**config.mk**
```make
export PLATFORM = ihp-sg13g2
export DESIGN_NAME = ahb_bridge_arbiter
export DESIGN_NICKNAME = d
export VERILOG_FILES = /design/src/rtl/ahb_bridge_arbiter.sv
export SDC_FILE = /design/constraint.sdc
export NUM_CORES = 1
export LEC_CHECK = 0
export BUFFER_PORTS_ARGS = -buffer_cell sg13g2_buf_2
export CAP_MARGIN = 20
export CORE_MARGIN = 24
export CORE_UTILIZATION = 40
export CTS_CLUSTER_SIZE = 7
export DETAILED_ROUTE_END_ITERATION = 12
export PLACE_DENSITY = 0.93
export SLEW_MARGIN = 10
export SYNTH_ARGS = -nofsm -noshare
export SYNTH_HDL_FRONTEND = slang
export SYNTH_SLANG_ARGS = --single-unit
```
**constraint.sdc**
```tcl
create_clock -name Hclk -period 2.75 [get_ports Hclk]
set_input_delay 0.4125 -clock Hclk [delete_from_list [all_inputs] [get_ports Hclk]]
set_output_delay 0.4125 -clock Hclk [all_outputs]
set_load 0.05 [all_outputs]
```
**src/rtl/ahb_bridge_arbiter.sv**
```systemverilog
// Round-robin arbiter and address/data mux sharing one AHB-to-APB bridge slave port
// between NUM_MASTERS masters; handover only at transfer boundaries, bursts hold the bus.
module ahb_bridge_arbiter #(
    parameter int NUM_MASTERS = 4,
    parameter int MW          = (NUM_MASTERS > 1) ? $clog2(NUM_MASTERS) : 1
) (
    input  logic                      Hclk,
    input  logic                      Hresetn,
    input  logic [NUM_MASTERS-1:0]    Hbusreq,
    input  logic [NUM_MASTERS*32-1:0] m_Haddr,
    input  logic [NUM_MASTERS*2-1:0]  m_Htrans,
    input  logic [NUM_MASTERS-1:0]    m_Hwrite,
    input  logic [NUM_MASTERS*3-1:0]  m_Hsize,
    input  logic [NUM_MASTERS*3-1:0]  m_Hburst,
    input  logic [NUM_MASTERS*32-1:0] m_Hwdata,
    input  logic                      Hreadyout,
    output logic [NUM_MASTERS-1:0]    Hgrant,
    output logic [MW-1:0]             Hmaster,
    output logic [MW-1:0]             Hmaster_data,
    output logic                      Hready,
    output logic [31:0]               Haddr,
    output logic [1:0]                Htrans,
    output logic                      Hwrite,
    output logic [2:0]                Hsize,
    output logic [2:0]                Hburst,
    output logic [31:0]               Hwdata,
    output logic                      Hreadyin
);
    typedef enum logic [1:0] {ARB_IDLE, ARB_GRANT, ARB_BURST} state_t;

    localparam logic [1:0] TR_IDLE   = 2'b00;
    localparam logic [1:0] TR_BUSY   = 2'b01;
    localparam logic [1:0] TR_NONSEQ = 2'b10;
    localparam logic [1:0] TR_SEQ    = 2'b11;

    state_t                 state, state_n;
    logic [3:0]             cnt, cnt_n;
    logic [MW-1:0]          ptr, ptr_n, master_n;
    logic [NUM_MASTERS-1:0] grant_n;
    logic                   arb_found, rearb;
    logic [MW-1:0]          arb_idx;

    assign Hready   = Hreadyout;
    assign Hreadyin = Hreadyout;

    // Search starts one past the last owner, so the current owner is considered last.
    always_comb begin
        arb_found = 1'b0;
        arb_idx   = '0;
        for (int i = 1; i <= NUM_MASTERS; i++) begin
            if (!arb_found && Hbusreq[(int'(ptr) + i) % NUM_MASTERS]) begin
                arb_found = 1'b1;
                arb_idx   = MW'((int'(ptr) + i) % NUM_MASTERS);
            end
        end
    end

    always_ff @(posedge Hclk or negedge Hresetn) begin
        if (!Hresetn) begin
            state        <= ARB_IDLE;
            cnt          <= '0;
            ptr          <= '0;
            Hgrant       <= '0;
            Hmaster      <= '0;
            Hmaster_data <= '0;
        end else if (Hreadyout) begin
            state        <= state_n;
            cnt          <= cnt_n;
            ptr          <= ptr_n;
            Hgrant       <= grant_n;
            Hmaster      <= master_n;
            Hmaster_data <= Hmaster;
        end
    end

    // cnt==0 while in ARB_BURST marks an unbounded INCR burst.
    always_comb begin
        state_n  = state;
        cnt_n    = cnt;
        ptr_n    = ptr;
        grant_n  = Hgrant;
        master_n = Hmaster;
        rearb    = 1'b0;
        case (state)
            ARB_GRANT: begin
                if (Htrans == TR_NONSEQ && Hburst != 3'b000) begin
                    state_n = ARB_BURST;
                    case (Hburst[2:1])
                        2'b00:   cnt_n = 4'd0;
                        2'b01:   cnt_n = 4'd3;
                        2'b10:   cnt_n = 4'd7;
                        default: cnt_n = 4'd15;
                    endcase
                end else begin
                    rearb = 1'b1;
                end
            end
            ARB_BURST: begin
                if (cnt == 4'd0) begin
                    rearb = !(Hbusreq[Hmaster] && (Htrans == TR_SEQ || Htrans == TR_BUSY));
                end else if (Htrans == TR_SEQ) begin
                    if (cnt == 4'd1) rearb = 1'b1;
                    else             cnt_n = cnt - 4'd1;
                end else begin
                    rearb = (Htrans != TR_BUSY);
                end
            end
            default: rearb = 1'b1;
        endcase
        if (rearb) begin
            cnt_n = '0;
            if (arb_found) begin
                state_n          = ARB_GRANT;
                grant_n          = '0;
                grant_n[arb_idx] = 1'b1;
                master_n         = arb_idx;
                ptr_n            = arb_idx;
            end else begin
                state_n = ARB_IDLE;
                grant_n = '0;
            end
        end
    end

    always_comb begin
        Haddr  = '0;
        Htrans = TR_IDLE;
        Hwrite = 1'b0;
        Hsize  = '0;
        Hburst = '0;
        if (|Hgrant) begin
            Haddr  = m_Haddr[32*int'(Hmaster) +: 32];
            Htrans = m_Htrans[2*int'(Hmaster) +: 2];
            Hwrite = m_Hwrite[Hmaster];
            Hsize  = m_Hsize[3*int'(Hmaster) +: 3];
            Hburst = m_Hburst[3*int'(Hmaster) +: 3];
        end
        Hwdata = m_Hwdata[32*int'(Hmaster_data) +: 32];
    end
endmodule

```
==> flow_summary.ini, run 1 <==
[status]
status = completed

[sta]
fin_setup_tns_ps = 0
drv_fanout = 0
min_period_ps = 2060
fin_skew_ps = 2.53
finalHoldViolations = 0
final.period_utilization_pct = 75.1
fmax_ghz = 0.484
setup-violations-final = 0
max_slew_margin_pct = 84.3
worst_pin_slew_ps = 393
rsz0062_at_grt = false
drv_slew = 0

[synth]
synth_flop_cell = dfrbpq_1
synth.largest_area_cell = mux4_1
synth_area_sq_um = 5130
synth_cell_types = 28
synth_most_common_cell = mux4_1
syn-num-nets = 550
yosysSeqAreaShare_pct = 13.4
netlist.area_leader.share_pct = 55.0
yosysWarnings = 1
synth_area_per_cell_sq_um = 20.4
synth_cells = 251
synth_common_cells = mux4_1, and2_1, buf_1
ys_ff_latch = 14
yosys-top-cells-area = mux4_1, dfrbpq_1, and2_1, mux2_1, buf_1

[finish]
nFillCells = 574
final_cell_area_sq_um = 8570
nets = 941
diodes = 0
drive_gt1_share_pct = 60.8
areaGrowthSynthToFinish_pct = 67.0

[route]
via_per_inst = 6.05
drcViolationCount = 0
first_pass_iters = 4
drt_iter0_markers = 393
routedWlPerCell_um = 43.9
antenna_left = 0
vias = 3869
drt_wl_total_um = 28100

[clock_network]
root_buffer = buf_4
hold_buffers = 0
htree_levels = 1
worstSkewPairLatency_ps = 170
clk_pin_slew_worst_paths_ps = 50
cts_sinks = 14
cts_max_path_buffers = 2
cts_setup_buffers = 0
cts_buffers = 3
ctsResizeCount = 0
cts_tree = done

[grt]
antenna_found_initial = 0
grtUsageTotal_pct = 13.7
grt_max_degree = 9
grt.overflow.total = 0
grt_pass1_wl_um = 37600
grt_pass1_vias = 3969

[die]
dieWidth_um = 161
ioPinCount = 382
tap_cells = 0
fp-row-count = 29
initial_utilization_pct = 41.5
die_h_um = 161
core_region_area_sq_um = 12400
dieArea_sq_um = 26000

[power_and_ir_drop]
power.density_nw_per_um2 = 540
p_sw_mw = 2.42
p_sw_share_pct = 52.3
p_leak_nw = 314
clkPwrFrac_pct = 1.7
vdd_drop_max_uv = 7000
p_int_mw = 2.21
pwr-share-seq_pct = 9.6
p_comb_share_pct = 88.7

[placed_design]
portBuffers = 381
dpl.hpwl_um = 26200
gp_congestion = 0.759
place_area_sq_um = 8520

[worst_setup_path]
critPathMaxStageDelay_ps = 360
start_kind = flip-flop
path_class = reg2out
worstPathMaxFanout = 8
slowest_stage = buf_1
path_delay_family = buffers and inverters
path_buf_inv = 3
arrival_ps = 1650
path_cells = buf_1 > buf_1 > mux4_1 > and2_1 > buf_2
cp.required_ps = 2340
end_kind = primary output
cp_common_cell = buf_1

[flow_run]
cap_violations = 0

[min_path]
hp-class = reg2reg
==> layout make-up <==
cell class                 instances  area, sq um  share of cell area (%)
timing repair buffer             417         3720                    43.4
inverter                           6         32.7                   0.381
sequential                        14          686                    8.01
multi-input combinational        200         4080                    47.7
clock buffer                       3         43.5                   0.508
==> worst min-delay path: stages, from the launching register on <==
cell and delay [ps]:
dfrbpq_1 200, o21ai_1 50, o21ai_1 40
==> stage by stage <==
stage	utilization [%]	cells	power, mW	hold slack, ps	setup slack (ps)
floorplan	-	251	3.54	279	861
global placement	68.9	637	4.43	293	910
CTS	69.3	640	4.60	328	696
finish	69.3	640	4.62	321	686
detailed placement	68.9	637	4.52	315	893
global route	69.3	640	4.79	345	602
==> flip-flops by register name, indices dropped and copies added (netlist names) <==
name	count
state	2
Hmaster_data	2
ptr	2
Hgrant	4
cnt	4
==> logic make-up (layout without fill, tap and decap cells) <==
family | after synthesis | in the layout | share of synthesized area (%)
compound gates | 27 | 27 | 5.48
buf+inv | 37 | 426 | 7.04
flops | 14 | 14 | 13.4
mux | 84 | 84 | 58.5
simple gates | 89 | 89 | 15.6
==> layout by cell type (no fill, tap or decap) <==
cell type,n
a22oi_1,1
o21ai_1,11
nor4_1,3
or4_1,1
inv_1,6
buf_4,3
nor4_2,1
and2_1,40
nor3_1,4
or2_1,2
nand2b_1,5
a21oi_2,1
and3_1,1
nor2b_2,1
a21o_1,5
nor2_1,10
nand2_1,10
nand3_1,4
buf_2,383
mux2_1,10
buf_1,34
dfrbpq_1,14
nor2b_1,7
a21oi_1,7
a221oi_1,2
mux4_1,74
==> final timing paths <==
kind                       startpoint         to  slack [ps]  depth (start not counted)
min reg2reg                    cnt[3]     cnt[3]         320                          2
max in group asynchronous     Hresetn  Hgrant[2]        1990                          2
max reg2reg                    ptr[0]  Hgrant[1]         850                          7
min in group asynchronous     Hresetn     cnt[3]         470                          1
max                            ptr[0]  Haddr[25]         690                          5
min                            cnt[3]     cnt[3]         320                          2
==> power by group through the flow <==
stage               sequential, mW  combinational (mW)  clock (mW)
floorplan                    0.485                3.05           0
global placement             0.444                3.98           0
detailed placement           0.446                4.07           0
CTS                          0.443                4.08      0.0812
global route                 0.451                4.25      0.0898
finish                       0.443                4.10      0.0805
==> layer usage <==
| metal | wire, um | track usage (%) | vias to the layer above |
|---|---|---|---|
| Metal2 | 12300 | 30.4 | 1822 |
| Metal4 | 826 | 0.400 | 12 |
| Metal5 | 222 | 0.381 | - |
| Metal1 | - | - | 1871 |
| Metal3 | 14700 | 24.3 | 164 |
Power figures use the tool's default switching activity.
==> inputs of run 2 (changes only) <==
--- a/config.mk
+++ b/config.mk
@@ -5,13 +5,14 @@
 export SDC_FILE = /design/constraint.sdc
 export NUM_CORES = 1
 export LEC_CHECK = 0
+export ABC_AREA = 1
 export BUFFER_PORTS_ARGS = -buffer_cell sg13g2_buf_2
 export CAP_MARGIN = 20
 export CORE_MARGIN = 24
-export CORE_UTILIZATION = 40
+export CORE_UTILIZATION = 38
 export CTS_CLUSTER_SIZE = 7
 export DETAILED_ROUTE_END_ITERATION = 12
-export PLACE_DENSITY = 0.93
+export PLACE_DENSITY = 0.88
 export SLEW_MARGIN = 10
 export SYNTH_ARGS = -nofsm -noshare
 export SYNTH_HDL_FRONTEND = slang
==> constraint.sdc (replaced) <==
create_clock -name Hclk -period 2 [get_ports Hclk]
set_input_delay 0.3 -clock Hclk [delete_from_list [all_inputs] [get_ports Hclk]]
set_output_delay 0.3 -clock Hclk [all_outputs]
set_load 0.05 [all_outputs]
==> flow_summary.ini, run 2 <==
[power_and_ir_drop]
p_leak_nw = 329
p_total_mw = 5.65
vdd_drop_max_uv = 14700
power.density_nw_per_um2 = 644

[sta]
rsz0062_at_grt = false
min_period_ps = 1850
final.period_utilization_pct = 92.3
drv_fanout = 0
worst_pin_slew_ps = 239
max_slew_margin_pct = 90.5
fin_ws_ps = 155
fmax_ghz = 0.542
drv_slew = 0
fin_skew_ps = 2.42
holdWs_ps = 310
fin_setup_tns_ps = 0
setup-violations-final = 0
finalHoldViolations = 0

[worst_setup_path]
start_kind = flip-flop
timing.rr.end = Hgrant[0]
critPathMaxStageDelay_ps = 260
worstPathMaxFanout = 8
path_cells = buf_1 > nor2_2 > buf_1 > buf_1 > a22oi_1 > a21oi_1 > buf_2
cp.required_ps = 1700
cp_num_cells = 7
ff2ff_setup_slack_ps = 410
path_delay_family = buffers and inverters
path_buf_inv = 4
r2r_start = ptr[0]
cp_common_cell = buf_1
end_kind = primary output
arrival_ps = 1550
rr_worst_depth = 14
path_class = reg2out
slowest_stage = dfrbpq_1

[finish]
largestRegisters = Hgrant (4), cnt (4)
postLayoutCoreUtil_pct = 65.7
drive_gt1_share_pct = 43.8
final_common_cell = buf_2
nets = 1228
final_cell_area_sq_um = 8770
mostFrequentLayoutCells = buf_2, nand2_1, a21oi_1
areaGrowthSynthToFinish_pct = 65.6
diodes = 0
final_cells = 927

[route]
antenna_left = 0
drt_iter0_markers = 332
vias = 5481
routedWlPerCell_um = 31.5
drt_wl_total_um = 29200
first_pass_iters = 5
via_per_inst = 5.91
drcViolationCount = 0

[die]
tap_cells = 0
core_region_area_sq_um = 13300
die_h_um = 166
dieArea_sq_um = 27600
initial_utilization_pct = 39.7
fp-row-count = 30
ioPinCount = 382
dieWidth_um = 166

[clock_network]
clk_pin_slew_worst_paths_ps = 50
cts_setup_buffers = 0
htree_levels = 1
cts_tree = done
ctsResizeCount = 0
root_buffer = buf_4
cts_max_path_buffers = 2
cts_sinks = 14
hold_buffers = 0
cts_buffers = 3
worstSkewPairLatency_ps = 180

[placed_design]
gp_congestion = 0.654
dp_slack_ps = 390
place_area_sq_um = 8720
portBuffers = 381
dp_cells = 924
dpl.hpwl_um = 26600

[synth]
synth_common_cells = nand2_1, a21oi_1, a22oi_1
yosysWarnings = 1
synth_area_per_cell_sq_um = 10.1
yosys-top-cells-area = a22oi_1, nand2_1, a21oi_1, dfrbpq_1, buf_1
synth_most_common_cell = nand2_1
yosysSeqAreaShare_pct = 13.0
synth_cell_types = 26
netlist.area_leader.share_pct = 21.3
synth_cells = 525
ys_ff_latch = 14
syn-num-nets = 824
synth_area_sq_um = 5290
synth_flop_cell = dfrbpq_1
synth.largest_area_cell = a22oi_1

[flow_run]
cap_violations = 0

[min_path]
worstHoldEndpoint = Hmaster_data[0]
min_delay_path_depth = 2
hp-class = in2reg
min_from = Hreadyout

[grt]
grt_max_degree = 9
grtUsageTotal_pct = 13.2
grt.overflow.total = 0
grt_pass1_vias = 5164
grt_pass1_wl_um = 40600
antenna_found_initial = 0

[status]
status = completed
[run 2: cell count changes in the layout (fill, tap and decap cells not counted), sizes merged, moves of 31 or more]
| cell | change |
|---|---|
| nand2 | +143 |
| a22oi | +103 |
| a21oi | +97 |
| mux4 | -74 |
| and2 | -40 |
| buf | +31 |
[run 2: how the worst max path moves through the flow]
| stage | from | to | slack, ps |
|---|---|---|---|
| after floorplan | ptr[0] | Hgrant[2] | 380 |
| after global placement | ptr[1] | Haddr[11] | 410 |
| after detailed placement | ptr[0] | Haddr[10] | 390 |
| after CTS | ptr[0] | Haddr[10] | 180 |
| after global routing | ptr[0] | Haddr[22] | 50 |
| final | ptr[1] | Haddr[29] | 150 |
[run 2: kinds of logic after synthesis]
logic type / synth area share, %
AOI/OAI and AO/OA: 40.7
xor gates and xnor gates: 0.549
buffers and inverters: 12.6
DFF: 13.0
and+or+nand+nor: 33.2
[run 2: metal layers]
metal	wire, um	GRT usage (%)	share of wire [%]	vias up
Metal1	-	-	-	2675
Metal2	14500	32.4	50	2561
Metal3	12800	21.2	44	243
Metal4	1820	0.382	6.2	2
Metal5	8	0	0.027	-
[run 2: cell type report]
type	instances	area, sq um
inverter	21	151
fill	838	4570
timing repair buffer	448	3940
multi-input combinational	441	3940
sequential	14	686
clock buffer	3	43.5
[run 2: where the power goes]
group | switching [mW] | internal (mW)
Sequential | 0.0660 | 0.503
Clock | 0.0568 | 0.0554
Combinational | 3.53 | 1.44
